## src/rtl/fft_stage_seq.sv

```systemverilog
// Butterfly address sequencer for an in-place radix-2 DIF CORDIC FFT.
// Optional bit-reversed unload phase is enabled by defining FFT_CTRL_BITREV_EN.
module fft_stage_seq #(
    parameter int LOG2N    = 5,
    parameter int PIPE_LAT = 6
) (
    input  logic                          i_clk,
    input  logic                          i_rst_n,
    input  logic                          i_start,
    input  logic                          i_hold,
    output logic                          o_busy,
    output logic                          o_done,
    output logic [$clog2(LOG2N)-1:0]      o_stage,
    output logic                          o_rd_en,
    output logic [LOG2N-1:0]              o_rd_addr_a,
    output logic [LOG2N-1:0]              o_rd_addr_b,
    output logic [LOG2N-2:0]              o_tw_addr,
    output logic                          o_wr_en,
    output logic [LOG2N-1:0]              o_wr_addr_a,
    output logic [LOG2N-1:0]              o_wr_addr_b,
    output logic                          o_out_valid,
    output logic [LOG2N-1:0]              o_out_addr
);
    localparam int N     = 2 ** LOG2N;
    localparam int H_MAX = N / 2;
    localparam int STG_W = $clog2(LOG2N);
    localparam int BW    = LOG2N - 1;
    localparam int DW    = $clog2(PIPE_LAT + 1);

    // Handshake: strobes are qualified by ~i_hold; a strobe transfers only in a cycle with i_hold=0.
`ifdef FFT_CTRL_BITREV_EN
    typedef enum logic [1:0] {IDLE, ISSUE, DRAIN, UNLOAD} state_t;
`else
    typedef enum logic [1:0] {IDLE, ISSUE, DRAIN} state_t;
`endif

    state_t             state;
    logic [STG_W-1:0]   stage;
    logic [BW-1:0]      b_cnt;
    logic [DW-1:0]      d_cnt;
    logic               busy;
    logic               done;
    logic               rd_v;
    logic [LOG2N-1:0]   rd_a;
    logic [LOG2N-1:0]   rd_b;
    logic [BW-1:0]      tw;
    logic               pv [PIPE_LAT];
    logic [LOG2N-1:0]   pa [PIPE_LAT];
    logic [LOG2N-1:0]   pb [PIPE_LAT];

    logic [STG_W-1:0]   sel_s;
    logic [BW-1:0]      sel_b;
    logic [LOG2N-1:0]   c_half;
    logic [LOG2N-1:0]   c_a;
    logic [LOG2N-1:0]   c_b;
    logic [BW-1:0]      c_tw;
    logic [LOG2N-1:0]   bw_ext;

    // Butterfly to be presented on the next active edge: DRAIN looks ahead to stage+1, b=0.
    always_comb begin
        sel_s = stage;
        sel_b = b_cnt;
        if (state == IDLE) begin
            sel_s = '0;
            sel_b = '0;
        end else if (state == DRAIN) begin
            sel_s = stage + STG_W'(1);
            sel_b = '0;
        end
        bw_ext = {1'b0, sel_b};
        c_half = LOG2N'(1) << (LOG2N - 1 - int'(sel_s));
        c_a    = ((bw_ext & ~(c_half - LOG2N'(1))) << 1) | (bw_ext & (c_half - LOG2N'(1)));
        c_b    = c_a | c_half;
        c_tw   = BW'((bw_ext & (c_half - LOG2N'(1))) << sel_s);
    end

`ifdef FFT_CTRL_BITREV_EN
    logic               ov;
    logic [LOG2N-1:0]   oa;
    logic [LOG2N-1:0]   cur_n;

    function automatic logic [LOG2N-1:0] bitrev(input logic [LOG2N-1:0] v);
        logic [LOG2N-1:0] r;
        for (int k = 0; k < LOG2N; k++) r[k] = v[LOG2N-1-k];
        return r;
    endfunction
`endif

    always_ff @(posedge i_clk) begin
        if (!i_rst_n) begin
            state <= IDLE;
            stage <= '0;
            b_cnt <= '0;
            d_cnt <= '0;
            busy  <= 1'b0;
            done  <= 1'b0;
            rd_v  <= 1'b0;
            rd_a  <= '0;
            rd_b  <= '0;
            tw    <= '0;
            for (int k = 0; k < PIPE_LAT; k++) begin
                pv[k] <= 1'b0;
                pa[k] <= '0;
                pb[k] <= '0;
            end
`ifdef FFT_CTRL_BITREV_EN
            ov    <= 1'b0;
            oa    <= '0;
            cur_n <= '0;
`endif
        end else if (!i_hold) begin
            pv[0] <= rd_v;
            pa[0] <= rd_a;
            pb[0] <= rd_b;
            for (int k = 1; k < PIPE_LAT; k++) begin
                pv[k] <= pv[k-1];
                pa[k] <= pa[k-1];
                pb[k] <= pb[k-1];
            end
            done <= 1'b0;
            case (state)
                IDLE: begin
                    if (i_start) begin
                        state <= ISSUE;
                        busy  <= 1'b1;
                        stage <= '0;
                        b_cnt <= BW'(1);
                        rd_v  <= 1'b1;
                        rd_a  <= c_a;
                        rd_b  <= c_b;
                        tw    <= c_tw;
                    end
                end
                ISSUE: begin
                    rd_v  <= 1'b1;
                    rd_a  <= c_a;
                    rd_b  <= c_b;
                    tw    <= c_tw;
                    b_cnt <= b_cnt + BW'(1);
                    if (b_cnt == BW'(H_MAX - 1)) begin
                        state <= DRAIN;
                        d_cnt <= '0;
                    end
                end
                DRAIN: begin
                    rd_v <= 1'b0;
                    // The last write-back of the stage is on the outputs when d_cnt reaches PIPE_LAT.
                    if (d_cnt == DW'(PIPE_LAT)) begin
                        if (stage == STG_W'(LOG2N - 1)) begin
`ifdef FFT_CTRL_BITREV_EN
                            state <= UNLOAD;
                            ov    <= 1'b1;
                            oa    <= '0;
                            cur_n <= '0;
`else
                            state <= IDLE;
                            done  <= 1'b1;
                            busy  <= 1'b0;
                            stage <= '0;
`endif
                        end else begin
                            state <= ISSUE;
                            stage <= stage + STG_W'(1);
                            b_cnt <= BW'(1);
                            rd_v  <= 1'b1;
                            rd_a  <= c_a;
                            rd_b  <= c_b;
                            tw    <= c_tw;
                        end
                    end else begin
                        d_cnt <= d_cnt + DW'(1);
                    end
                end
`ifdef FFT_CTRL_BITREV_EN
                UNLOAD: begin
                    if (cur_n == LOG2N'(N - 1)) begin
                        state <= IDLE;
                        ov    <= 1'b0;
                        oa    <= '0;
                        done  <= 1'b1;
                        busy  <= 1'b0;
                        stage <= '0;
                    end else begin
                        cur_n <= cur_n + LOG2N'(1);
                        oa    <= bitrev(cur_n + LOG2N'(1));
                    end
                end
`endif
                default: state <= IDLE;
            endcase
        end
    end

    assign o_busy      = busy;
    assign o_done      = done;
    assign o_stage     = stage;
    assign o_rd_en     = rd_v & ~i_hold;
    assign o_rd_addr_a = rd_a;
    assign o_rd_addr_b = rd_b;
    assign o_tw_addr   = tw;
    assign o_wr_en     = pv[PIPE_LAT-1] & ~i_hold;
    assign o_wr_addr_a = pa[PIPE_LAT-1];
    assign o_wr_addr_b = pb[PIPE_LAT-1];
`ifdef FFT_CTRL_BITREV_EN
    assign o_out_valid = ov & ~i_hold;
    assign o_out_addr  = oa;
`else
    assign o_out_valid = 1'b0;
    assign o_out_addr  = '0;
`endif

endmodule

```

## config.mk

```make
export PLATFORM = ihp-sg13g2
export DESIGN_NAME = fft_stage_seq
export DESIGN_NICKNAME = d
export VERILOG_FILES = /design/src/rtl/fft_stage_seq.sv
export SDC_FILE = /design/constraint.sdc
export NUM_CORES = 1
export LEC_CHECK = 0
export BUFFER_PORTS_ARGS = -buffer_cell sg13g2_buf_2
export CORE_MARGIN = 20
export CORE_UTILIZATION = 61
export CTS_BUF_LIST = sg13g2_buf_2
export CTS_CLUSTER_SIZE = 5
export DETAILED_ROUTE_END_ITERATION = 16
export PLACE_DENSITY = 0.86
export SETUP_SLACK_MARGIN = 0.4
export SYNTH_ARGS = -nofsm -noshare
export SYNTH_HDL_FRONTEND = slang
export SYNTH_SLANG_ARGS = --single-unit
```

## constraint.sdc

```tcl
create_clock -name i_clk -period 1.45 [get_ports i_clk]
set_clock_uncertainty 0.1 [all_clocks]
set_input_delay 0.29 -clock i_clk [delete_from_list [all_inputs] [get_ports i_clk]]
set_output_delay 0.29 -clock i_clk [all_outputs]
set_load 0.01 [all_outputs]
```

======== After elaboration in Yosys (flattened, before gate mapping) ========
Memories as Yosys holds them, arrays and structs flattened.
Cells that the tools add are included.
storage, ports and cells
  register bits after elaboration ......... 29
  latch bits .............................. 0
  memory bits (writable) .................. 66
  ROM bits ................................ 0
  output and inout port bits .............. 37
  logic and storage cells ................. 131
  memories ................................ 3
memories
  name  words  bits a word  read ports  clocked after Yosys merged registers in  wr ports  line  source
  pa    6      5            6           0                                        6         48    logic [LOG2N-1:0] pa [PIPE_LAT];
  pb    6      5            6           0                                        6         49    logic [LOG2N-1:0] pb [PIPE_LAT];
  pv    6      1            6           0                                        6         47    logic pv [PIPE_LAT];
operators by class
  $add $sub $neg .......................... 5
  $mul .................................... 0
  div/mod/pow operators ................... 0
  $lt $le $gt $ge ......................... 0
  equality and inequality tests ........... 11
  shifts and indexed selects .............. 2
  mux-type cells .......................... 64
  bitwise gates (word level) .............. 26
  reduce and logical (&&, ||, !) cells .... 10
operators with widths
  operator                                           number
  2-to-1 mux 5 bit                                   18
  2-to-1 mux 4 bit                                   8
  << shifter 1 x 32 -> 5 bit (first input constant)  1
  one-hot mux 5 bit (3 select lines)                 2
  one-hot mux 4 bit (3 select lines)                 2
  2-to-1 mux 3 bit                                   7
  2-to-1 mux 1 bit                                   19
  bitwise OR 1 bit                                   18
  one-hot mux 3 bit (2 select lines)                 2
  AND reduction 4 bit                                3
  bitwise OR 5 bit                                   2
  AND reduction 5 bit                                2
  != test 2 bit (second input constant)              4
  adder 3 x 1 -> 3 bit (second input constant)       2
  == test 3 bit (second input constant)              2
  2-to-1 mux 2 bit                                   3
  one-hot mux 2 bit (3 select lines)                 1
  AND 4 x 5 -> 5 bit                                 1
  << shifter 5 x 3 -> 4 bit                          1
  subtractor 5 x 1 -> 5 bit (second input constant)  1
  adder 4 x 1 -> 4 bit (second input constant)       1
  AND 4 bit                                          1
  == test 4 bit (second input constant)              1
  != test 2 x 1 -> 1 bit (second input constant)     2
  other kinds (12)                                   14

======== Longest topological paths before layout ========
Gate-level depths: netlist of the first run.
  word-level depth ........................ 13
  mapped depth ............................ 9
  depth with buffers taken out ............ 5

======== Least setup slack after synthesis of the first run ========
Ideal clock, no wire load.
  path type ............................... input -> output
  start point ............................. in i_hold
  end point ............................... out o_wr_en
  arrival time ............................ 0.806 ns
  data required time ...................... 1.060 ns
  slack ................................... 0.254 ns
  cell stages on the path ................. 5
  buffers on the path ..................... 4
  cells stage by stage .................... buf_2 > buf_2 > buf_2 > buf_2 > nor2b_1
between the ends
  cells in the longest elaborated chain, start to end .. 2
ends and longest elaborated chain
  what                             line  source
  from (decl)                      10    input logic i_hold,
  inverter 1 bit (no source line)  -
  AND 1 bit                        201   assign o_wr_en = pv[PIPE_LAT-1] & ~i_hold;
  to (decl)                        18    output logic o_wr_en,
No other way between the ends.

======== Worst setup path after layout of the first run ========
  start point ............................. reg d_cnt[0]
  end point ............................... reg rd_b[0] (netlist: o_rd_addr_b[0])
between the ends
  cells in the longest elaborated chain, start to end .. 3
ends and longest elaborated chain
  what                                     line  source
  from (decl)                              40    logic [DW-1:0] d_cnt;
  from (signal assigned)                   171   d_cnt <= d_cnt + DW'(1);
  == test 3 bit                            148   if (d_cnt == DW'(PIPE_LAT)) begin
  != test 2 x 1 -> 1 bit (no source line)  -
  AND reduction 5 bit (no source line)     -
  to (signal assigned)                     130   rd_b <= c_b;
  to (signal assigned)                     137   rd_b <= c_b;
  to (signal assigned)                     167   rd_b <= c_b;
  to (decl)                                45    logic [LOG2N-1:0] rd_b;
No other way between the ends.
A chain may end at the register's enable or synchronous reset.

==> results of run 1 <==
cell usage in the layout (no fill, tap or decap), types with 2 or more instances in the layout:
cell	netlist	routed
buf_1	27	111
tiehi	1	95
a21oi_1	93	84
nand2_1	86	76
buf_2	15	71
dfrbpq_1	95	70
nand2b_1	67	67
o21ai_1	27	27
buf_8	7	27
dfrbpq_2	0	25
nand2_2	5	15
nor2_1	19	12
a21oi_2	3	12
nor2_2	3	10
inv_1	8	8
nand3_1	8	8
a22oi_1	8	8
nor3_1	11	7
nor3_2	2	6
nand4_1	6	6
tielo	1	6
and2_1	5	5
a21o_1	4	4
a221oi_1	4	4
nor2b_2	1	3
nand3b_1	3	3
mux2_1	3	3
or2_1	2	2
xor2_1	2	2
or3_1	2	2
nor4_2	0	2
nor4_1	4	2
buf_16	1	2
buf_4	6	2
timing repair:
action	4_1_cts	5_1_grt
endpoints found under the setup margin	47	72
gates resized for setup	66	53
setup buffers	39	39
pin swaps	21	21
logic make-up after synthesis:
family | after synthesis | share of synthesized area
AO/OA/AOI/OAI | 139 | 0.151
XOR/XNOR | 3 | 0.00497
buffers and inverters | 65 | 0.0776
flip-flops | 95 | 0.531
multiplexers | 3 | 0.00621
other | 2 | 0.00166
AND/OR/NAND/NOR | 231 | 0.227
layout make-up:
cell class                      count  area [um2]  share of cell area
Sequential cell                    95        4700               0.416
Multi-Input combinational cell    376        3590               0.318
Timing Repair Buffer              182        1930               0.170
Tie cell                          101         733              0.0649
Clock buffer                       31         281              0.0249
Inverter                            9        63.5             0.00562
Clock inverter                      1        5.44            0.000482
power by group:
group	internal, mW	switching (mW)
Combinational	0.152	0.223
Sequential	3.54	0.0162
Clock	0.414	0.599
Total	4.10	0.838
routing by layer:
metal,vias up,global-route usage,share of wire
Metal5,-,0,0.0030
Metal4,17,0.0106,0.13
Metal3,383,0.122,0.35
Metal2,2137,0.245,0.51
Metal1,2270,-,-
flip-flops by register name, summed over array words and instances (netlist names):
| signal | flops |
|---|---|
| o_tw_addr | 4 |
| d_cnt | 3 |
| state | 2 |
| o_rd_addr_a | 5 |
| b_cnt | 4 |
| pb | 30 |
| pa | 30 |
| o_busy | 1 |
| o_done | 1 |
| o_rd_addr_b | 5 |
| rd_v | 1 |
| pv | 6 |
| o_stage | 3 |
path summary, 6_finish.rpt:
kind	from	end	slack, ns
max	d_cnt[0]	o_rd_addr_b[0]	0.04
min	i_rst_n	o_rd_addr_b[1]	0.06
max reg2reg	d_cnt[0]	o_rd_addr_b[0]	0.04
min reg2reg	pa[4][0]	pa[4][0]	0.20
metrics by stage:
step           hold slack (ns)   util  TNS [ns]  power [mW]
3_3_place_gp             0.180  0.694         0        3.88
2_1_floorplan            0.170      -         0        3.83
6_report                0.0582  0.807         0        4.94
3_5_place_dp             0.185  0.694         0        3.88
5_1_grt               -0.00274  0.807   -0.0193        5.07
4_1_cts                 0.0426  0.761         0        4.85
worst max-delay path: cells and delay by family, from the launching register on:
kind	cells	cell delay (ns)
AND/OR/NAND/NOR	2	0.26
AO/OA/AOI/OAI	3	0.45
flip-flops	1	0.22
buffers and inverters	2	0.25
==> summary.md, run 1 <==
| Metric | Value |
|---|---|
| Leading cell types by total area after synthesis | dfrbpq_1, a21oi_1, nand2_1 |
| Layout Nets | 786 |
| Count of final max-slew check failures | 0 |
| Top cell type's share of synthesized area | 0.531 |
| Crit path top cell by count | buf_2 |
| Seq/Total Area, Yosys | 0.531 |
| Final setup violating endpoints | 0 |
| Max-Cap Viols | 0 |
| GR Overflow Total | 0 |
| WP data arrival | between 1.5 and 2 ns |
| Standard-cell rows | 31 |
| DR WL Metal3 | a little over 7000 um |
| Antenna viol nets, final | 0 |
| DR WL Metal4 | 2630 um |
| DRT Wirelength | 20300 um |
| Unique cell type count in the Yosys netlist | 39 |
| CTS tree | done |
| Worst EP required | 1.57 ns |
| GRT Util Overall | 0.0904 |
| Syn. warnings | 1 |
| CTS Sinks | 95 |
| Leading area contributor after synthesis | dfrbpq_1 |
| Crit path capture type | flip-flop |
| Max incr delay on CP | 0.25 ns |
| DIE HEIGHT | 160 um |
| DRC Markers | 0 |
| Clock slew at reported path FFs | 0.10 ns |
| Avg WL per Cell | 25.6 um |
| Mapped Area | 8770 um2 |
| First-pass GRT wire length | around 27000 um |
| Unrepaired setup endpoints after global routing | true |
| Setup WS pre-CTS | 0.0520 ns |
| Maximum root-to-sink buffer count | 2 |
| Cells after synthesis | 538 |
| Critical-path cell list | nand3b_1 > buf_2 > a21oi_2 > o21ai_1 > buf_2 > a221oi_1 > nor3_2 |
| Post-Place Cell Area | 9720 um2 |
| FF-to-FF path depth | 7 |
| CP max FO | 3 |
| Root buf cell | buf_2 |
| # port buffers | 34 |
| Final Critical Period | about 1.4 ns |
| Starting Density | 0.626 |
| Max-fanout violation count | 1 |
| Hold depth | 3 |
| Die Area | between 20000 and 30000 um2 |
| Via count | 4807 |
| Share of cells above drive strength 1 | 0.225 |
| Average cell area after synthesis | 16.3 um2 |
| Power Dens Cells | 437 nW/um2 |
| Clock Latency Late Sink | 0.36 ns |
| Slowest stage cell, crit path | a221oi_1 |
| Hold-fix buffers, CTS | 0 |
| Area Overhead vs Synth | 28.8% |
| Largest net degree at the start of global routing | 17 |
| Commonest cells in the netlist | dfrbpq_1, a21oi_1, nand2_1 |
| Upper clock frequency limit | 708 MHz |
| Final hold vios | 0 |
| Die Span X | 160 um |
| Tapcell Cnt | 0 |
| Worst hold path type | in2reg |
| Ports | 41 |
| Antenna Diode Count | 0 |
| Via/cell ratio | ~6.0 |
| Worst rel slew slack | 0.856 |
| Fin cells | roughly 800 |
| Core ar. | 14000 um2 |
| Post-synthesis register bit count | 95 |
| FILL cells | 521 |
| Most common cell in the synthesized netlist | dfrbpq_1 |
| Startpoint class of the critical path | flip-flop |
| Vias in the first global route | ~4300 |
| Design area | 11300 um2 |
| Routability cong. | around 0.50 |
| Ys flop type | dfrbpq_1 |
| Failing checks | max-fanout violations |
| Initial DRC count | roughly 470 |
| Final critical-path setup slack | 0.0369 ns |
| Metal2 Wirelength | roughly 10000 um |
| DPL Wire Length | approximately 11000 um |
| Outcome | finished with violations |
| DP Cell Count | 685 |
| Drt first pass iters | 5 |
| Initial antenna violation count | 0 |
| Crit Path Class | reg2reg |
| Maximum VDD drop | 7570 uV |
| CTS buffer count | 17 |
| Final Cycle Share | 0.975 |
| P_leak | 250 nW |
| Htree depth | 4 |
| Least-Margin Pin Slew | between 0.3 and 0.4 ns |
Power figures use the tool's default switching activity.
==> inputs of run 2 (changes only) <==
Clock period 1.45 ns to 1.4 ns, I/O delays scaled along.
==> summary.md, run 2 (synthesis results as in run 1) <==
| Metric | Value |
|---|---|
| Top Registers | pa x30, pb x30, pv x6 |
| CP top delay family | simple AND/OR/NAND/NOR gates |
| CTS buffer count | 17 |
| Switching share of power | 0.166 |
| Antenna viol nets, final | 0 |
| Drt first pass iters | 5 |
| Final Critical Period | 1.26 ns |
| Die Span X | between 150 and 200 um |
| Critical-path cell list | and2_1 > or3_2 > a21oi_2 > buf_1 > buf_1 > nand2_2 > a21oi_2 |
| CTS Sinks | 95 |
| Clock Latency Late Sink | 0.35 ns |
| Least-Margin Pin Slew | 0.237 ns |
| Outcome | finished with violations |
| Crit path buf inv count | 2 |
| Tapcell Cnt | 0 |
| Crit path capture type | flip-flop |
| Area of the multi-input gates | 3620 um2 |
| Failing checks | max-fanout violations |
| Root buf cell | buf_2 |
| CTS tree | done |
| Avg WL per Cell | between 20 and 25 um |
| Register area | 4700 um2 |
| Final hold vios | 0 |
| Initial DRC count | 409 |
| GRT Util Overall | 0.0908 |
| Startpoint class of the critical path | flip-flop |
| Routability cong. | 0.522 |
| Max-fanout violation count | 1 |
| Internal | roughly 4.2 mW |
| First-pass GRT wire length | 27300 um |
| Max incr delay on CP | 0.27 ns |
| Via count | 4710 |
| Crit Path Class | reg2reg |
| Die Area | 25600 um2 |
| Reg power frac | 0.722 |
| Slowest stage cell, crit path | dfrbpq_2 |
| Core ar. | 14000 um2 |
| Worst EP required | 1.51 ns |
| Vias in the first global route | 4327 |
| Final setup violating endpoints | 0 |
| CP max FO | 6 |
| Hold-fix buffers, CTS | 0 |
| Tot Pwr | between 5 and 6 mW |
| Max-Cap Viols | 0 |
| DPL Wire Length | 11300 um |
| Most frequent cells in the layout | buf_1, tiehi, a21oi_1, nand2_1, buf_2 |
| Upper clock frequency limit | 794 MHz |
| Htree depth | 4 |
| Via/cell ratio | 5.94 |
| Area Overhead vs Synth | 28.5% |
| Maximum VDD drop | 12600 uV |
| Maximum root-to-sink buffer count | 2 |
| Unrepaired setup endpoints after global routing | true |
| Standard-cell rows | 31 |
| Setup_tns | 0 ns |
| Sw power | 0.847 mW |
| Share of cells above drive strength 1 | 0.242 |
| DIE HEIGHT | 160 um |
| Count of final max-slew check failures | 0 |
| Power Dens Cells | 452 nW/um2 |
| # port buffers | 34 |
| Worst rel slew slack | 0.905 |
| Final Cycle Share | 0.899 |
| Largest net degree at the start of global routing | 17 |
| Initial antenna violation count | 0 |
| DRC Markers | 0 |
| Worst hold path type | in2reg |
| Clk pwr share | 0.204 |
| DRT Wirelength | 18600 um |
| Ports | between 40 and 50 |
| WP data arrival | around 1.4 ns |
| Starting Density | 0.626 |
| Most common cell after layout, fill and taps aside | buf_1 |
| Clock slew at reported path FFs | 0.10 ns |
| Antenna Diode Count | 0 |
| Layout Nets | 784 |
| P_leak | around 250 nW |
| GR Overflow Total | 0 |
| FILL cells | 535 |
| Logic pwr share | 0.074 |
run 2: cell count changes in the layout (fill, tap and decap cells not counted), moves of 4 or more:
| cell | change |
|---|---|
| nand2_2 | -4 |
| a21oi_2 | +4 |
| nand2_1 | +4 |
| buf_4 | +9 |
| buf_2 | +6 |
| a21oi_1 | -4 |
| buf_1 | -13 |
run 2: worst min-delay path: cells and delay by family:
family / cells / cell delay [ns]
buffers and inverters: 2 / 0.20
and+or+nand+nor: 1 / 0.10
run 2: path summary, 6_finish.rpt:
path                                        to  cells past startpoint     start  slack, ns
worst min register to register        pb[2][0]                      2  pb[2][0]       0.20
worst min-delay path                    o_done                      3   i_rst_n       0.17
worst max register to register  o_rd_addr_b[4]                      7  state[1]       0.14
worst max-delay path            o_rd_addr_b[4]                      7  state[1]       0.14
run 2: per-layer routing:
layer,share of wire,vias up,wire length (um),track usage
Metal1,-,2257,-,-
Metal2,0.51,2102,9390,0.251
Metal5,0.0026,-,48,0
Metal4,0.11,9,2110,0.00815
Metal3,0.38,342,7000,0.121
run 2: final cells by class:
cell class | instances | area share
Multi-Input combinational cell | 376 | 0.321
Clock buffer | 31 | 0.0250
Clock inverter | 1 | 0.000483
Inverter | 9 | 0.00515
Timing Repair Buffer | 180 | 0.167
Tie cell | 101 | 0.0650
Sequential cell | 95 | 0.417
run 2: timing repair:
action,in CTS,in global routing
hold endpoints to repair,0,0
pin swaps,24,28
resized for setup,88,34
setup endpoints to repair,60,60
setup buffers,51,21
run 2: metrics by stage:
stage	setup WS (ns)	hold slack [ns]	std cells	area, um2	util
after floorplan	0.268	0.170	637	9550	-
after global placement	0.0810	0.180	689	9770	0.697
after global routing	0.0950	0.131	793	11300	0.805
after detailed placement	0.0704	0.184	689	9770	0.697
after CTS	0.223	0.124	772	10900	0.778
final	0.141	0.171	793	11300	0.805
run 2: power by group through the flow:
stage	clock (mW)	combinational [mW]	sequential, mW
after floorplan	0	0.219	3.75
after global placement	0	0.261	3.76
after detailed placement	0	0.267	3.76
after CTS	1.04	0.312	3.68
after global routing	1.15	0.407	3.67
final	1.04	0.378	3.68
==> inputs of run 3 (changes only) <==
Settings changed: PLACE_DENSITY 0.86 to 0.83.
==> summary.md, run 3 (synthesis results as in run 1) <==
| Metric | Value |
|---|---|
| Vias in the first global route | 4419 |
| Die Area | 25600 um2 |
| Top Registers | pa x30, pb x30, pv x6 |
| Initial antenna violation count | 0 |
| Worst EP required | between 1.5 and 2 ns |
| Crit path capture type | flip-flop |
| Gr busiest metal | Metal2 |
| Count of final max-slew check failures | 0 |
| Die Span X | 160 um |
| Final Cycle Share | 0.940 |
| WP data arrival | 1.44 ns |
| Via/cell ratio | 6.34 |
| Logic pwr share | 0.082 |
| DRT Wirelength | around 22000 um |
| FILL cells | 454 |
| Routability cong. | between 0.4 and 0.5 |
| DPL Wire Length | between 10000 and 15000 um |
| Worst hold slack | 0.160 ns |
| Metal3 usage in global routing | 0.124 |
| Launching point of the worst reg2reg path | state[1] |
| # port buffers | 34 |
| Power Dens Cells | between 400 and 500 nW/um2 |
| Htree depth | 4 |
| First-pass GRT wire length | 28500 um |
| Switching share of power | 0.172 |
| Worst rel slew slack | 0.902 |
| Largest net degree at the start of global routing | 17 |
| Least-Margin Pin Slew | 0.247 ns |
| P_leak | 245 nW |
| Max-Cap Viols | 0 |
| CTS tree | done |
| CTS Sinks | 95 |
| Tapcell Cnt | 0 |
| Setup_tns | 0 ns |
| DIE HEIGHT | around 160 um |
| Clk pwr share | 0.204 |
| Antenna viol nets, final | 0 |
| Ports | a little over 40 |
| Via count | just over 5000 |
| CP max FO | 6 |
| Maximum VDD drop | 6120 uV |
| Most common cell after layout, fill and taps aside | buf_1 |
| Standard-cell rows | 31 |
| Reg power frac | 0.714 |
| CP startpoint | state[1] |
| Avg WL per Cell | about 27 um |
| Metal4 Use GR | 0.0145 |
| Final setup violating endpoints | 0 |
| GR Overflow Total | 0 |
| Internal | 4.27 mW |
| Metal2 capacity usage during global routing | 0.262 |
| Maximum root-to-sink buffer count | 2 |
| Upper clock frequency limit | between 700 and 800 MHz |
| Hold Crit Start | i_start |
| Max-fanout violation count | 1 |
| Outcome | finished with violations |
| Most frequent cells in the layout | buf_1, tiehi, a21oi_1, nand2_1, buf_2 |
| Final hold vios | 0 |
| CTS buffer count | 17 |
| Area Overhead vs Synth | 32.7% |
| Sw power | between 0.8 and 0.9 mW |
| Drt first pass iters | 5 |
| Antenna Diode Count | 0 |
| Core ar. | 14000 um2 |
| Initial DRC count | 485 |
| Crit Path Class | reg2reg |
| Share of cells above drive strength 1 | 0.247 |
| Unrepaired setup endpoints after global routing | true |
| DRC Markers | 0 |
| Clock slew at reported path FFs | 0.09 ns |
| Final Critical Period | 1.32 ns |
| Layout Nets | between 800 and 900 |
| Failing checks | max-fanout violations |
| Starting Density | 0.626 |
| Root buf cell | buf_2 |
| Worst hold path type | in2reg |
| Clock Latency Late Sink | 0.36 ns |
| Startpoint class of the critical path | flip-flop |
| GRT Util Overall | 0.0954 |
==> run 3: changes by cell type in the layout (fill, tap and decap cells not counted), sizes merged <==
| cell | change |
|---|---|
| buf | +22 |
==> run 3: final timing paths <==
check | end | slack [ns] | cells after the start
setup / recovery | o_rd_addr_b[3] | 0.08 | 7
hold / removal | state[0] | 0.16 | 4
setup reg to reg | o_rd_addr_b[3] | 0.08 | 7
hold reg to reg | pb[3][4] | 0.21 | 2
==> run 3: cell type report <==
cell class                      count  area (um2)  share of cell area
Timing Repair Buffer              202        2230               0.191
Clock inverter                      1        5.44            0.000468
Multi-Input combinational cell    376        3630               0.312
Inverter                            9        58.1             0.00499
Clock buffer                       31         281              0.0242
Sequential cell                    95        4700               0.404
Tie cell                          101         733              0.0630
==> run 3: per-layer routing <==
layer / share of wire / wire length (um)
Metal5: 0.0091 / 201
Metal4: 0.15 / 3240
Metal3: 0.35 / 7750
Metal2: 0.49 / 10900
==> run 3: repair_timing <==
action | in CTS | in global routing
hold buffers | 0 | 0
endpoints found under the setup margin | 60 | 63
setup buffers | 61 | 27
pin swaps | 32 | 29
gates resized for setup | 81 | 60
==> run 3: power groups by stage <==
stage / clock [mW] / sequential [mW] / combinational, mW
2_1_floorplan: 0 / 3.75 / 0.219
3_3_place_gp: 0 / 3.76 / 0.258
3_5_place_dp: 0 / 3.76 / 0.265
4_1_cts: 1.04 / 3.68 / 0.331
5_1_grt: 1.15 / 3.68 / 0.449
6_report: 1.05 / 3.69 / 0.423
==> run 3: per-stage QoR <==
stage / util / setup WS, ns / area [um2] / std cells / power [mW]
global route: 0.831 / 0.0377 / 11600 / 815 / 5.27
finish: 0.831 / 0.0839 / 11600 / 815 / 5.16
global placement: 0.700 / 0.120 / 9810 / 695 / 4.02
CTS: 0.786 / 0.249 / 11000 / 788 / 5.05
floorplan: - / 0.268 / 9550 / 637 / 3.97
detailed placement: 0.700 / 0.0332 / 9810 / 695 / 4.03
==> run 3: critical path: stages, from the launching register on <==
cell	delay, ns
dfrbpq_2	0.26
buf_2	0.10
nand2_2	0.08
buf_8	0.10
buf_16	0.07
o21ai_1	0.17
nand4_1	0.21
o21ai_1	0.08
